===== src/rtl/fetch_pkg.sv =====
// Shared definitions for the instruction fetch unit: FSM state encoding,
// default reset address and the memory-timeout limit.
package fetch_pkg;

    typedef enum logic [2:0] {
        ST_BOOT  = 3'd0,
        ST_REQ   = 3'd1,
        ST_FLUSH = 3'd2,
        ST_VALID = 3'd3,
        ST_FAULT = 3'd4
    } fetch_state_t;

    localparam logic [31:0] DEFAULT_RESET_PC = 32'h0000_0000;
    localparam int unsigned TIMEOUT_CYCLES   = 16;
    localparam int unsigned TMO_CNT_W        = $clog2(TIMEOUT_CYCLES);

    function automatic logic [31:0] word_align(input logic [31:0] addr);
        return addr & ~32'h3;
    endfunction

endpackage


===== src/rtl/pc_inc.sv =====
// 32-bit program-counter incrementer; wraps modulo 2^32.
module pc_inc (
    input  logic [31:0] i_pc,
    output logic [31:0] o_pc_plus4
);

    assign o_pc_plus4 = i_pc + 32'd4;

endmodule


===== src/rtl/fetch_unit.sv =====
// Single-outstanding-request instruction fetch unit with redirect handling.
// Optional memory-timeout fault logic is enabled by defining FETCH_TIMEOUT_EN.
module fetch_unit
    import fetch_pkg::*;
#(
    parameter logic [31:0] RESET_PC = DEFAULT_RESET_PC
) (
    input  logic        clk,
    input  logic        rst_n,
    output logic        imem_req,
    output logic [31:0] imem_addr,
    input  logic        imem_ack,
    input  logic [31:0] imem_rdata,
    output logic [31:0] instr,
    output logic        instr_valid,
    input  logic        instr_ready,
    output logic [31:0] pc_out,
    output logic [31:0] pc_plus4,
`ifdef FETCH_TIMEOUT_EN
    output logic        fetch_fault,
`endif
    input  logic        redirect,
    input  logic [31:0] redirect_target
);

    fetch_state_t r_state;
    logic [31:0]  r_pc;
    logic [31:0]  r_target;
    logic [31:0]  r_instr;
    logic         r_instr_valid;
    logic         r_imem_req;
    logic [31:0]  w_pc_next4;
    logic [31:0]  w_redirect_pc;

    assign w_redirect_pc = word_align(redirect_target);

    pc_inc u_pc_inc (
        .i_pc       (r_pc),
        .o_pc_plus4 (w_pc_next4)
    );

    // r_pc doubles as the request address: in FLUSH it still holds the
    // abandoned address while the new target waits in r_target.
    assign imem_req    = r_imem_req;
    assign imem_addr   = r_pc;
    assign instr       = r_instr;
    assign instr_valid = r_instr_valid;
    assign pc_out      = r_pc;
    assign pc_plus4    = w_pc_next4;

`ifdef FETCH_TIMEOUT_EN
    logic [TMO_CNT_W-1:0] r_tmo_cnt;
    logic                 r_fault;
    logic                 w_tmo_expired;
    logic                 w_tmo_wait;
    logic                 w_tmo_hit;

    // A cycle counts toward the timeout only if the FSM stays put waiting.
    assign w_tmo_wait    = ((r_state == ST_REQ) && !redirect) || (r_state == ST_FLUSH);
    assign w_tmo_expired = (r_tmo_cnt == TMO_CNT_W'(TIMEOUT_CYCLES - 1));
    assign w_tmo_hit     = w_tmo_wait && !imem_ack && w_tmo_expired;
    assign fetch_fault   = r_fault;

    always_ff @(posedge clk) begin
        if (!rst_n) begin
            r_tmo_cnt <= '0;
            r_fault   <= 1'b0;
        end else begin
            if (w_tmo_wait && !imem_ack && !w_tmo_expired) begin
                r_tmo_cnt <= r_tmo_cnt + 1'b1;
            end else begin
                r_tmo_cnt <= '0;
            end
            if (w_tmo_hit) begin
                r_fault <= 1'b1;
            end
        end
    end
`endif

    always_ff @(posedge clk) begin
        if (!rst_n) begin
            r_state       <= ST_BOOT;
            r_pc          <= RESET_PC;
            r_target      <= RESET_PC;
            r_instr       <= '0;
            r_instr_valid <= 1'b0;
            r_imem_req    <= 1'b0;
        end else begin
            case (r_state)
                ST_BOOT: begin
                    r_state    <= ST_REQ;
                    r_imem_req <= 1'b1;
                end
                ST_REQ: begin
                    if (redirect) begin
                        if (imem_ack) begin
                            r_pc <= w_redirect_pc;
                        end else begin
                            r_target <= w_redirect_pc;
                            r_state  <= ST_FLUSH;
                        end
                    end else if (imem_ack) begin
                        r_instr       <= imem_rdata;
                        r_instr_valid <= 1'b1;
                        r_imem_req    <= 1'b0;
                        r_state       <= ST_VALID;
                    end
`ifdef FETCH_TIMEOUT_EN
                    else if (w_tmo_hit) begin
                        r_imem_req <= 1'b0;
                        r_state    <= ST_FAULT;
                    end
`endif
                end
                ST_FLUSH: begin
                    if (redirect) begin
                        r_target <= w_redirect_pc;
                    end
                    if (imem_ack) begin
                        r_pc    <= redirect ? w_redirect_pc : r_target;
                        r_state <= ST_REQ;
                    end
`ifdef FETCH_TIMEOUT_EN
                    else if (w_tmo_hit) begin
                        r_imem_req <= 1'b0;
                        r_state    <= ST_FAULT;
                    end
`endif
                end
                ST_VALID: begin
                    if (redirect) begin
                        r_instr       <= '0;
                        r_instr_valid <= 1'b0;
                        r_pc          <= w_redirect_pc;
                        r_imem_req    <= 1'b1;
                        r_state       <= ST_REQ;
                    end else if (instr_ready) begin
                        r_instr_valid <= 1'b0;
                        r_pc          <= w_pc_next4;
                        r_imem_req    <= 1'b1;
                        r_state       <= ST_REQ;
                    end
                end
`ifdef FETCH_TIMEOUT_EN
                ST_FAULT: begin
                    r_imem_req    <= 1'b0;
                    r_instr_valid <= 1'b0;
                end
`endif
                default: begin
                    r_state       <= ST_BOOT;
                    r_imem_req    <= 1'b0;
                    r_instr_valid <= 1'b0;
                end
            endcase
        end
    end

endmodule


===== config.mk =====
export PLATFORM = ihp-sg13g2
export DESIGN_NAME = fetch_unit
export DESIGN_NICKNAME = d
export VERILOG_FILES = /design/src/rtl/fetch_pkg.sv /design/src/rtl/pc_inc.sv /design/src/rtl/fetch_unit.sv
export SDC_FILE = /design/constraint.sdc
export NUM_CORES = 1
export LEC_CHECK = 0
export BUFFER_PORTS_ARGS = -buffer_cell sg13g2_buf_2
export CAP_MARGIN = 40
export CORE_UTILIZATION = 55
export CTS_BUF_LIST = sg13g2_buf_8
export CTS_CLUSTER_DIAMETER = 100
export DETAILED_ROUTE_END_ITERATION = 16
export PLACE_DENSITY = 0.84
export SYNTH_ARGS = -nofsm -noshare
export SYNTH_HDL_FRONTEND = slang
export SYNTH_SLANG_ARGS = --single-unit

===== constraint.sdc =====
create_clock -name clk -period 1.4 [get_ports clk]
set_input_delay 0.07 -clock clk [delete_from_list [all_inputs] [get_ports clk]]
set_output_delay 0.07 -clock clk [all_outputs]
set_load 0.02 [all_outputs]

# Word level (Yosys, flattened, before mapping)
# Cells that the tools add are included.
dict set report word_totals {
  output_inout_bits 130
  mem_count 0
  in_bits 69
  ff_bits 101
  mem_bits_ro 0
  ramBits 0
  latch_bits 0
  wordCells 63
}
dict set report op_classes {
  n_shift 0
  eq_ne 12
  n_mul 0
  mux 31
  n_reduce_logical 11
  magnitude_cmp 0
  n_addsub 1
  div_mod_pow 0
  n_bitwise 2
}
# cell n
set ops {}
lappend ops {{$mux 32} 11}
lappend ops {{$pmux 32 s2} 2}
lappend ops {{$pmux 32 s3} 1}
lappend ops {{$add 32x3->32 const B} 1}
lappend ops {{$mux 3} 6}
lappend ops {{$reduce_and 4->1} 4}
lappend ops {{$ne 2x2->1 const B} 6}
lappend ops {{$pmux 3 s4} 1}
lappend ops {{$ne 3x3->1 const B} 3}
lappend ops {{$mux 1} 8}
lappend ops {{$eq 3x2->1 const B} 2}
lappend ops {{$reduce_and 5->1} 1}
lappend ops {{$pmux 1 s4} 1}
lappend ops {{$reduce_bool 2->1} 2}
lappend ops {{$eq 3x1->1 const B} 1}
lappend ops {{$logic_not 3->1} 1}
lappend ops {{$pmux 1 s3} 1}
lappend ops {{$reduce_and 3->1} 1}
lappend ops {{$reduce_bool 3->1} 1}
lappend ops {{$not 1->1} 2}
lappend ops {{$reduce_or 2->1} 1}

# Longest topological paths before layout
# Gate-level depths: netlist of the first run.
dict set report depth {
  word_depth 4
  mapped_depth 9
  ltp_nobuf 5
}

# Cells and area by module
# A second synthesis of the first run with hierarchy kept.
dict set report unflattened {
  hier_cells 685
  area_unflattened_um2 10848.3
}
# mod n_inst cells_per_inst seq_area_each_um2 area_per_inst_um2
set modules_own_cells {}
lappend modules_own_cells {fetch_unit 1 607 4898.9 9944.7}
lappend modules_own_cells {pc_inc 1 78 0.0 903.6}

# Least setup slack after synthesis of the first run
# Ideal clock, no wire load.
dict set report synth_path {
  kind {reg2reg}
  startpoint {reg r_pc[3], in the netlist imem_addr[3]}
  endpoint {reg r_pc[31], in the netlist imem_addr[31]}
  period_less_slack_ns 1.393
  path_stages_with_launch 8
  arrival_time_ns 1.275
  t_required_ns 1.282
  n_path_buf 2
  path_slack_ns 0.007
  path_cell_list {dfrbpq_1 > buf_2 > nand4_1 > buf_4 > nor4_1 > nand4_1 > xnor2_1 > a21o_1}
}
dict set report synth_between {
  elab_chain_cells 4
}
# item line_no
set synth_rtl {}
lappend synth_rtl {{from (decl)} fetch_unit.sv:27} ;# logic [31:0] r_pc;
lappend synth_rtl {{from (signal assigned)} fetch_unit.sv:98} ;# r_pc <= w_redirect_pc;
lappend synth_rtl {{from (signal assigned)} fetch_unit.sv:121} ;# r_pc <= redirect ? w_redirect_pc : r_target;
lappend synth_rtl {{from (signal assigned)} fetch_unit.sv:135} ;# r_pc <= w_redirect_pc;
lappend synth_rtl {{$add 32x3->32} pc_inc.sv:7} ;# assign o_pc_plus4 = i_pc + 32'd4;
lappend synth_rtl {{via pc_plus4[31]} fetch_unit.sv:18} ;# output logic [31:0] pc_plus4,
lappend synth_rtl {{$mux 32} fetch_unit.sv:138} ;# end else if (instr_ready) begin
lappend synth_rtl {{$mux 32} fetch_unit.sv:132} ;# if (redirect) begin
lappend synth_rtl {{$pmux 32 s3} fetch_unit.sv:90} ;# case (r_state)
# The timed path passes the listed nets, and every way through them passes these cells. The select of a mux whose other input is x is not followed.
# A chain may end at the register's enable or synchronous reset.

# Final worst setup path of the first run
dict set report layout_path {
  startpoint {reg r_pc[12], in the netlist imem_addr[12]}
  endpoint {out pc_plus4[30]}
}
dict set report layout_between {
  elab_chain_cells 1
}
# item line_no
set layout_rtl {}
lappend layout_rtl {{$add 32x3->32} pc_inc.sv:7}
lappend layout_rtl {{to (decl)} fetch_unit.sv:18}
# No other way between the ends.

==> summary.md, run 1 <==
The run finished, with violations left. The checks that failed: fanout limit, setup timing. The run gives 1330 ps as the required time at the endpoint of the critical path.

The run gives 5 as the number of search-and-repair iterations in the first detailed-routing pass. Timing would allow up to 686 MHz. The number of well taps came out at 0. For this run, global-route usage on Metal3 was measured as 16.5%. Routability-driven placement finished with a final weighted congestion of 0.545. The routed design could run at a clock period as short as 1460 ps. The effective utilization at floorplan was 56.0%. The count of buffering cells on the critical path with inverters included came out at 4. The fraction of synthesized area in multiplexers is 5.91%. Traced cell by cell, the critical path runs through nand4_1 > buf_4 > nor4_2 > buf_8 > buf_8 > nand3_1 > xnor2_1 > buf_2.

The run gives 0 as the total count of hold-check failures in the final report. The kind of cell with the highest combined delay on the critical path was simple AND/OR/NAND/NOR gates. Among all stages on the critical path, the largest delay is contributed by dfrbpq_1.

199 I/O pins were placed. Synthesis-to-layout area growth: 32.2%. Dividing the detail-routed wire length by the instance count gives 24.1 um. The logs give 1031 for the number of placed cells counting well taps and 0.0135 V for the worst voltage drop across the vdd grid. For the maximum number of pins on one net before global-route repair, the log shows 17. The count of nets left with antenna violations once routing finished came out at 0. The logs give 44.3% for the share of synthesized area occupied by flip-flops and latches and 14600 um2 for the total non-filler cell area in the finished layout. The actual transition at the worst max-transition pin was 260 ps; the final net count was 1147. The post-route DRC violation count was 0; the post-synthesis average cell area was 15.3 um2.

The number of input and output port buffers inserted is 196. Most frequently used flop master after synthesis: dfrbpq_1. Core box area: 19700 um2. The area of the mapped netlist is 11100 um2, and the overall die width is 177 um.

The number of cell instances on the worst register-to-register path was 10; the count of cell instances traversed by the critical path was 8. The first-pass GRT wire length was 40.0 mm; the routed via count divided by cell count was 5.62. The setup path with the least slack is of type register to primary output.

Max-fanout violation count: 1. The detailed router put a total of 13.8 mm of wire on Metal2. The number of levels in the clock H-tree came out at 4. The synthesized netlist devotes 13.7% of its cell area to compound gates. The xor/xnor cell area share of the yosys netlist works out to 3.94%.

After detailed routing, the total wire length is 26.2 mm. The logs give 37 for the number of placement rows and 11.1 mm for the Metal3 wire length. For the total setup violations reported at the end of the flow, the log shows 9. Setup repair after global routing could not meet its margin everywhere. Data on the critical path arrives at its endpoint at 1390 ps. The routed layout has 6119 vias. The register bit count reported by yosys was 100. The repair_antennas step left the layout with diodes totalling 0. The filler cells instantiated in the layout total 910. The number of DRC markers in iteration 0 came out at 348.

The post-DP HPWL was 20.4 mm; the global-route track usage on Metal2 was 28.9%. The yosys synthesis warning count was 1; the normalized max-slew margin was 89.6%. The Metal4 wire length was 1.28 mm. The max-slew violation total from the final report was 0; the total global routing overflow was 0. The die is 177 um tall. The maximum single-stage delay on the critical path is 180 ps, and the latest clock arrival within the worst-skew pair is 230 ps. The largest family of logic cells by synthesized area is simple AND/OR/NAND/NOR gates. CTS placed an instance of buf_8 at the clock tree root. The tools report the area of the die as 31300 um2. STA classifies the critical path startpoint as a register. For this design the ratio of total power to cell area is 463 nW/um2.

The hold buffer count at cts was 0. Along the worst hold path, the cell count comes to 3. STA classifies the critical path endpoint as a primary output. In the final layout, the multi-input gates occupy 5300 um2.

The initial antenna violation count was 0. Cells with a size suffix above 1 make up 24.8% of the layout. Summing all flip-flop and latch instances after layout gives 4900 um2.

For the Metal4 track utilization from global routing, the log shows 0.0869%. After Yosys synthesis, and, or, nand and nor cells account for 24.0% of the synthesized area. Summed over all cells, the static leakage comes to 414 nW. In this run, CTS created clock tree buffers numbering 17. The deepest clock path buffer count was 2; the total track usage was 11.0%.

The most used routing layer is Metal2. The number of global-route vias before repair was 5940; the number of non-filler instances in the completed layout was 1088. The most prevalent standard cell on the critical path is buf_8. Worst-case clock skew: 3.73 ps. The clock drives 100 sinks. The setup slack after layout was -57.9 ps; the part of the cycle the worst path needs was 104%.

The number of maximum-capacitance violations came out at 0. The classification of the worst-slack hold path was input pin to register. The run gives 13800 um2 as the instance area at placement.

The number of library cell types mapped by synthesis was 30. Largest fanout on the critical path: 6. TritonCTS built the clock tree. The CTS clock-pin slew for the worst setup and hold paths works out to 30 ps. For the number of instances in the synthesized netlist, the log shows 721.
[placed cells by master, fill, tap and decap left out]
cell	instances
tiehi	100
nor2b_2	2
nand3b_1	3
and4_1	2
nor3_1	11
xor2_1	16
buf_1	112
or2_1	8
buf_2	218
and2_1	49
or4_1	1
nand3_1	18
o21ai_1	42
inv_1	18
a21o_1	10
nand4_1	51
a221oi_1	17
nand2_1	60
and2_2	2
mux2_1	36
nor4_2	6
nand2_2	1
buf_8	27
nor2b_1	4
buf_4	11
nor2_2	2
nor2_1	37
a21oi_1	79
dfrbpq_2	1
a22oi_1	4
and3_1	24
xnor2_1	14
nand2b_1	3
dfrbpq_1	99
[state kept, by name, indices dropped and copies added, names as in the netlist]
register,flops
imem_addr,32
imem_req,1
instr,32
instr_valid,1
r_state,2
r_target,32
[routing by layer]
| layer | vias up | part of all wire (%) |
|---|---|---|
| Metal1 | 3196 | - |
| Metal2 | 2709 | 53 |
| Metal4 | 0 | 4.9 |
| Metal3 | 214 | 42 |
| Metal5 | - | 0 |
[per-stage QoR]
stage | setup TNS, ps | power, W | worst slack [ps] | util [%] | hold slack, ps
floorplan | 0 | 0.00474 | 7.00 | - | 194
global placement | 0 | 0.00511 | 97.0 | 69.7 | 259
detailed placement | -5.61 | 0.00513 | -5.61 | 69.7 | 263
CTS | -580 | 0.00679 | -71.6 | 73.3 | 9.44
global route | -2030 | 0.00702 | -161 | 74.0 | 5.25
finish | -338 | 0.00677 | -57.9 | 74.0 | 30.0
[area by class of cell]
type | instances | share of cell area, %
clock buffers | 17 | 2.74
repair buffers | 351 | 21.8
tie cells | 100 | 4.97
inverters | 6 | 0.223
flip-flops and latches | 100 | 33.5
multi-input cells | 502 | 36.3
clock inverters | 12 | 0.447
[worst reg2reg max path, stage by stage (launching register included)]
cell and delay [ps]:
dfrbpq_1 180, nand4_1 120, buf_4 110, nor4_2 170
buf_8 130, buf_8 70, nand3_1 130, buf_1 110
buf_1 70, nand4_1 50, nand4_1 100
[power breakdown]
part,internal [W],switching (W)
sequential,0.00405,0.0000547
combinational,0.000419,0.000593
clock,0.000912,0.000749
total,0.00538,0.00140
[final timing paths]
path,start,to,slack (ps)
worst max register to register,imem_addr[12],imem_addr[30],20
worst min register to register,r_target[0],r_target[0],280
worst min-delay path,imem_rdata[20],instr[20],30
worst max-delay path,imem_addr[12],pc_plus4[30],-60
[synthesized netlist by cell type, drive strengths merged (8+ instances only)]
library cell    n  area share (%)
a221oi         17             2.2
o21ai          42             3.4
nand4          51             5.0
nor3           11            0.90
a21oi          79             6.5
nand3          18             1.5
buf           112             7.8
dfrbpq        100              44
xor2           16             2.1
mux2           36             5.9
nand2          61             4.0
a21o           10             1.1
or2             8            0.66
nor2           39             2.6
xnor2          14             1.8
and3           24             2.8
and2           51             4.2
[repair_timing]
item,4_1_cts,5_1_grt
pin swaps,9,11
setup buffers,19,15
setup endpoints to repair,19,48
gates resized for setup,12,15
[cells by family (layout without fill, tap and decap cells)]
family	after synthesis	count (layout)
flip-flops	100	100
AO/OA/AOI/OAI	152	152
XOR/XNOR	30	30
AND/OR/NAND/NOR	284	284
multiplexers	36	36
other	1	100
buffers and inverters	118	386
No activity file was read; power rests on OpenSTA's default activity.
==> run 2, diff against run 1 <==
--- a/config.mk
+++ b/config.mk
@@ -7,11 +7,11 @@
 export LEC_CHECK = 0
 export BUFFER_PORTS_ARGS = -buffer_cell sg13g2_buf_2
 export CAP_MARGIN = 40
-export CORE_UTILIZATION = 55
+export CORE_UTILIZATION = 49
 export CTS_BUF_LIST = sg13g2_buf_8
 export CTS_CLUSTER_DIAMETER = 100
 export DETAILED_ROUTE_END_ITERATION = 16
-export PLACE_DENSITY = 0.84
+export PLACE_DENSITY = 0.79
 export SYNTH_ARGS = -nofsm -noshare
 export SYNTH_HDL_FRONTEND = slang
 export SYNTH_SLANG_ARGS = --single-unit
==> constraint.sdc (replaced) <==
create_clock -name clk -period 1.2 [get_ports clk]
set_input_delay 0.06 -clock clk [delete_from_list [all_inputs] [get_ports clk]]
set_output_delay 0.06 -clock clk [all_outputs]
set_load 0.02 [all_outputs]
==> run 2 against run 1 <==
Compared with the run above: the flow still finishes with violations (fanout limit, setup timing); register-to-register slack lost 210 ps; via count grew 3.1%; worst setup slack lost 270 ps; global-route usage shrank 0.77 points; hold slack lost 7.4 ps; clock power grew 19%; core utilization shrank 5.1 points; sequential power grew 17%; non-clock buffer count grew 45; combinational power grew 26%; final area grew 4.2%; critical path type unchanged; critical endpoint is now pc_plus4[29].
==> summary.md, run 2 (synthesis gave the netlist of run 1 again) <==
The flow ran to the end, but the final reports show violations. Failing checks: fanout limit, setup timing (unchanged). The number of input and output port buffers inserted was 196 (unchanged).

The kind of capture point of the worst setup path was a primary output (unchanged). The number of filler instances in the final layout was 1081 (was 910); the post-DP HPWL was 21.2 mm (was 20.4 mm). The run gives 199 (unchanged) as the number of placed I/O pins. For the number of maximum-capacitance violations, the log shows 0 (unchanged).

The CTS clock-pin slew for the worst setup and hold paths is 40 ps (was 30 ps), and the first-pass GRT wire length is 41.2 mm (was 40.0 mm). The logs give 1192 (was 1147) for the final net count and 34300 um2 (was 31300 um2) for the area of the die. The total count of hold-check failures in the final report is 0 (unchanged), and the layout cell share with drive strength beyond 1 is 28.2% (was 24.8%). The run gives -332 ps (was -57.9 ps) as the setup slack after layout. The average detailed-routed wire length per instance works out to 24.4 um (was 24.1 um). The synthesis-to-layout area growth is 37.7% (was 32.2%).

For the deepest clock path buffer count, the log shows 2 (unchanged). The run gives 22100 um2 (was 19700 um2) as the core box area. The most common library cell in the layout ignoring fill and taps is buf_2 (unchanged). The number of non-filler instances in the completed layout is 1136 (was 1088), and the number of placed cells counting well taps is 1057 (was 1031).

For the required time at the endpoint of the critical path, the log shows 1140 ps (was 1330 ps). The overall die width works out to 185 um (was 177 um). Startpoint type of the worst setup path: a register (unchanged).

The run gives 1470 ps (was 1390 ps) as the arrival time of the worst setup path. The number of search-and-repair iterations in the first detailed-routing pass came out at 5 (unchanged). The number of placement rows came out at 39 (was 37). The worst-case clock skew was 3.61 ps (was 3.73 ps); the worst voltage drop across the vdd grid was 0.0303 V (was 0.0135 V). Normalized max-slew margin: 90.3% (was 89.6%). The leakage power of the design came out at 528 nW (was 414 nW). The worst flop-to-flop path startpoint is imem_addr[4] (was imem_addr[12]). The startpoint of the worst hold path is imem_rdata[15] (was imem_rdata[20]). TritonCTS built the clock tree.

The maximum number of pins on one net before global-route repair was 17 (unchanged). The logs give 1 (unchanged) for the max-fanout violation count and 100 (unchanged) for the clock sink total. The total track usage is 10.3% (was 11.0%). The latest clock arrival within the worst-skew pair is 230 ps (about the same), and the count of vias placed by the detailed router is 6311 (was 6119). The tools report the number of DRC markers in iteration 0 as 369 (was 348). The number of antenna repair diodes is 0 (unchanged). The ratio of total power to cell area is 527 nW/um2 (was 463 nW/um2).

The highest attainable clock frequency was 653 MHz. The path type of the worst setup path is register to primary output (unchanged). For the effective utilization at floorplan, the log shows 50.1% (was 56.0%).

The die height was 185 um (was 177 um); the clock buffer count from CTS was 17 (unchanged). Most used routing layer: Metal2 (unchanged). The clock tree root buffer cell was buf_8 (unchanged).

The max-slew violation total from the final report came out at 0 (unchanged). The run gives 16.5% (about the same) as the Metal3 usage. The logs give 6321 (was 5940) for the number of global-route vias before repair and 0 (unchanged) for the initial antenna violation count.

Number of nets with antenna violations after detailed routing: 0 (unchanged). The actual transition at the worst max-transition pin is 244 ps (was 260 ps). The tools report the beginning of the critical path as imem_addr[4] (was imem_addr[12]).

Post-route DRC violation count: 0 (unchanged). The largest fanout on the critical path works out to 4 (was 6). The run gives 25.5% (was 28.9%) as the global-route track usage on Metal2. The routed via count divided by cell count came out at 5.56 (was 5.62). Top library cells by usage in the layout, fill and taps aside: buf_2, buf_1, tiehi (unchanged). The tools report the total global routing overflow as 0 (unchanged). The final weighted congestion in routability-driven placement is 0.542 (was 0.545). The setup slack after placement came out at -94.4 ps (was -5.61 ps). The number of well taps is 0 (unchanged).

The Metal4 track utilization from global routing was 0% (was 0.0869%). The part of the cycle the worst path needs works out to 128%. The total setup violations reported at the end of the flow came out at 45 (was 9). The final wirelength came out at 27.7 mm (was 26.2 mm).

The tools report the worst hold-check slack as 22.6 ps (was 30.0 ps). Setup repair after global routing could not meet its margin everywhere. The number of levels in the clock H-tree is 4 (unchanged), and the final critical delay including setup and external delays is 1530 ps. The classification of the worst-slack hold path is input pin to register (unchanged).
run 2: cell count changes in the layout (fill, tap and decap cells not counted), sizes merged:
cell,change
dlygate4sd3,+2
inv,+3
buf,+43
run 2: routing by layer:
metal / vias to the layer above / routed length, um
Metal1: 3290 / -
Metal2: 2845 / 14400
Metal3: 174 / 12300
Metal4: 2 / 1020
Metal5: - / 19
run 2: report_power, final:
part	internal, W	switching, W
sequential	0.00473	0.0000621
clock	0.00107	0.000896
combinational	0.000545	0.000726
total	0.00634	0.00168
run 2: timing repair:
action / 4_1_cts / 5_1_grt
endpoints found under the setup margin: 55 / 93
pin swaps: 15 / 22
endpoints found under the hold margin: 1 / 1
resized for setup: 13 / 39
hold buffers: 1 / 1
setup buffers: 21 / 29
gates cloned: 0 / 0
run 2: stage by stage:
stage	total power [W]	TNS [ps]	util (%)	cell area (um2)
3_5_place_dp	0.00605	-849	64.0	14100
6_report	0.00803	-7400	69.0	15200
4_1_cts	0.00801	-5570	67.0	14800
5_1_grt	0.00830	-10710	69.0	15200
2_1_floorplan	0.00556	-778	-	11900
3_3_place_gp	0.00603	-192	63.9	14100
run 2: path summary, 6_finish.rpt:
path	slack, ps	to	cells after the start
worst max-delay path	-330	pc_plus4[29]	9
worst min-delay path	20	instr[15]	3
worst max register to register	-190	imem_addr[28]	10
worst min register to register	280	r_target[0]	1
run 2: cell type report:
| cell class | instances | area, um2 | share of cell area, % |
|---|---|---|---|
| clock inverter | 15 | 81.6 | 0.536 |
| clock buffer | 17 | 401 | 2.63 |
| tie | 100 | 726 | 4.77 |
| multi-input combinational | 502 | 5390 | 35.4 |
| timing repair buffer | 396 | 3680 | 24.2 |
| sequential | 100 | 4920 | 32.3 |
| inverter | 6 | 32.7 | 0.215 |
run 2: worst max-delay path, stage by stage (launching register included):
cell      delay [ps]
dfrbpq_2         190
nand4_1          110
buf_2            110
nor4_2           170
buf_8            130
buf_1             90
buf_8             80
and2_2           100
xor2_1           130
buf_2            140
==> run 3, diff against run 2 <==
==> constraint.sdc (replaced) <==
create_clock -name clk -period 1.2 [get_ports clk]
set_input_delay 0.12 -clock clk [delete_from_list [all_inputs] [get_ports clk]]
set_output_delay 0.12 -clock clk [all_outputs]
set_load 0.02 [all_outputs]
==> run 3 against run 2 <==
Compared with the run above: non-clock buffer count is 2 higher; core utilization is 1.1 points higher; largest power group unchanged; highest routed layer unchanged; clock power hardly changed; critical path type unchanged; the flow still finishes with violations (fanout limit, setup timing).
==> summary.md, run 3 (synthesis gave the netlist of run 1 again) <==
TritonCTS built the clock tree. The maximum number of pins on one net before global-route repair was 17 (unchanged). The normalized max-slew margin came out at 91.1% (was 90.3%). The leakage power of the design is 523 nW (was 528 nW), and the area used by sequential logic in the layout is 4920 um2 (unchanged). The part of the cycle the worst path needs was 127% (was 128%). The beginning of the critical path is imem_addr[11] (was imem_addr[4]). The overall die width was 185 um (unchanged).

The classification of the worst-slack hold path was input pin to register (unchanged). The routed via count divided by cell count came out at 5.49 (was 5.56). The final critical delay including setup and external delays was 1520 ps (was 1530 ps); the arrival time of the worst setup path was 1400 ps (was 1470 ps).

The run gives 11.4 mm (was 12.3 mm) as the Metal3 wire length. Setup repair after global routing could not meet its margin everywhere. The total track usage is 10.4% (was 10.3%), and the deepest clock path buffer count is 2 (unchanged). The number of cell instances on the worst register-to-register path came out at 10 (unchanged). The tools report the total non-filler cell area in the finished layout as 15500 um2 (was 15200 um2). The tools report the first-pass GRT wire length as 41.4 mm (was 41.2 mm). Number of nets with antenna violations after detailed routing: 0 (unchanged).

For the setup slack after layout, the log shows -319 ps (was -332 ps). The number of search-and-repair iterations in the first detailed-routing pass came out at 5 (unchanged). Startpoint type of the worst setup path: a register (unchanged).

The required time at the endpoint of the critical path was 1080 ps (was 1140 ps); the layout cell share with drive strength beyond 1 was 30.0% (was 28.2%). The post-route DRC violation count was 0 (unchanged). Capturing instance or port of the critical path: pc_plus4[20] (was pc_plus4[29]).

Total count of hold-check failures in the final report: 0 (unchanged). The tools report the number of antenna repair diodes as 0 (unchanged). The total setup violations reported at the end of the flow came out at 47 (was 45). The run gives 27.0 mm (was 27.7 mm) as the final wirelength. The CTS clock-pin slew for the worst setup and hold paths was 30 ps (was 40 ps); the max-fanout violation count was 1 (unchanged).

The number of maximum-capacitance violations is 0 (unchanged), and the max-slew violation total from the final report is 0 (unchanged). The largest fanout on the critical path was 4 (unchanged); the average detailed-routed wire length per instance was 23.7 um (was 24.4 um). The synthesis-to-layout area growth came out at 39.8% (was 37.7%).

The clock tree root buffer cell is buf_8 (unchanged). The tools report the final net count as 1194 (was 1192). The logs give 996 um (was 1.02 mm) for the Metal4 wire length and 5380 um2 (was 5390 um2) for the area used by multi-input combinational logic. The actual transition at the worst max-transition pin is 224 ps (was 244 ps). The instance area at placement is 14300 um2 (was 14100 um2), and the worst voltage drop across the vdd grid is 0.00898 V (was 0.0303 V). Number of input and output port buffers inserted: 196 (unchanged). The initial antenna violation count is 0 (unchanged). For the latest clock arrival within the worst-skew pair, the log shows 240 ps (was 230 ps). The worst flop-to-flop path startpoint is imem_addr[2] (was imem_addr[4]). The hold buffer count at cts came out at 0 (was 1). For the core box area, the log shows 22100 um2 (unchanged).

The count of vias placed by the detailed router was 6243 (was 6311). The flow ran to the end, but the final reports show violations. Path type of the worst setup path: register to primary output (unchanged). The post-DP HPWL was 20.7 mm (was 21.2 mm). For the clock buffer count from CTS, the log shows 17 (unchanged). The ratio of total power to cell area was 521 nW/um2 (was 527 nW/um2). Total global routing overflow: 0 (unchanged). The kind of capture point of the worst setup path was a primary output (unchanged).

The logs give 1047 (was 1081) for the number of filler instances in the final layout and 199 (unchanged) for the number of placed I/O pins. The number of DRC markers in iteration 0 was 504 (was 369); the end-of-flow core utilization was 70.0% (was 69.0%). The run gives -210 ps (was -190 ps) as the internal reg-to-reg setup slack.

Failing checks: fanout limit, setup timing (unchanged). The number of global-route vias before repair was 6421 (was 6321). The number of placement rows is 39 (unchanged), and the number of levels in the clock H-tree is 4 (unchanged). The number of well taps was 0 (unchanged); the final weighted congestion in routability-driven placement was 0.527 (was 0.542). The die height works out to 185 um (unchanged). For the worst-case clock skew, the log shows 5.44 ps (was 3.61 ps). The run gives 100 (unchanged) as the clock sink total. The endpoint of the lowest-slack register-to-register path is imem_addr[14] (was imem_addr[28]).

Top library cells by usage in the layout, fill and taps aside: buf_2, buf_1, tiehi (unchanged). The tools report the length of routed wiring on Metal2 as 14.5 mm (was 14.4 mm). The run gives 34300 um2 (unchanged) as the area of the die. The tools report the highest attainable clock frequency as 658 MHz (was 653 MHz).

The most common library cell in the layout ignoring fill and taps is buf_2 (unchanged). The effective utilization at floorplan is 50.1% (unchanged).
[run 3: changes by cell type in the layout (fill, tap and decap cells not counted), moves of 3 or more]
cell / delta
buf_16: +3
buf_2: +7
buf_8: +6
buf_4: +3
buf_1: -15
[run 3: final cells by class]
| class | count | area share, % |
|---|---|---|
| multi-input combinational | 502 | 34.8 |
| sequential | 100 | 31.8 |
| timing repair buffer | 398 | 25.4 |
| tie | 100 | 4.69 |
| clock buffer | 17 | 2.59 |
| clock inverter | 15 | 0.528 |
| inverter | 6 | 0.211 |
[run 3: worst max-delay path, cell delays in order (launching register included)]
cell	delay, ps
dfrbpq_2	190
nand4_1	200
buf_2	140
buf_1	70
nor4_2	100
buf_2	140
and2_1	120
xor2_1	100
buf_2	110
[run 3: how the worst min path moves through the flow]
stage          depth (start not counted)           to           start  slack, ps
6_report                               3    instr[24]  imem_rdata[24]         70
5_1_grt                                3    instr[24]  imem_rdata[24]         40
2_1_floorplan                          2     instr[0]   imem_rdata[0]        240
4_1_cts                                3    instr[24]  imem_rdata[24]         60
3_5_place_dp                           1  r_target[1]     r_target[1]        270
3_3_place_gp                           1  r_target[1]     r_target[1]        270
[run 3: what timing repair did]
action	CTS	global route
setup endpoints to repair	45	107
pin swaps	23	39
resized for setup	32	48
endpoints found under the hold margin	0	0
setup buffers	34	24
[run 3: power by group]
group          total (W)  internal (W)  switching, W
Sequential       0.00479       0.00473     0.0000583
Clock            0.00195       0.00107      0.000879
Combinational    0.00132      0.000596      0.000728
[run 3: per-layer routing]
metal   GRT usage [%]  vias up  part of all wire (%)
Metal5              0        -                  0.11
Metal4         0.0393        2                   3.7
Metal3           16.1      179                    42
Metal2           26.5     2761                    54
Metal1              -     3301                     -
[run 3: per-stage QoR]
stage	TNS (ps)	worst slack, ps	power (W)	hold WS (ps)	instances
4_1_cts	-7220	-314	0.00805	55.8	1129
2_1_floorplan	-1950	-169	0.00556	244	820
6_report	-9090	-319	0.00806	72.3	1138
3_5_place_dp	-1440	-90.1	0.00607	274	1064
5_1_grt	-14310	-463	0.00834	39.3	1138
3_3_place_gp	-475	-62.2	0.00605	269	1064
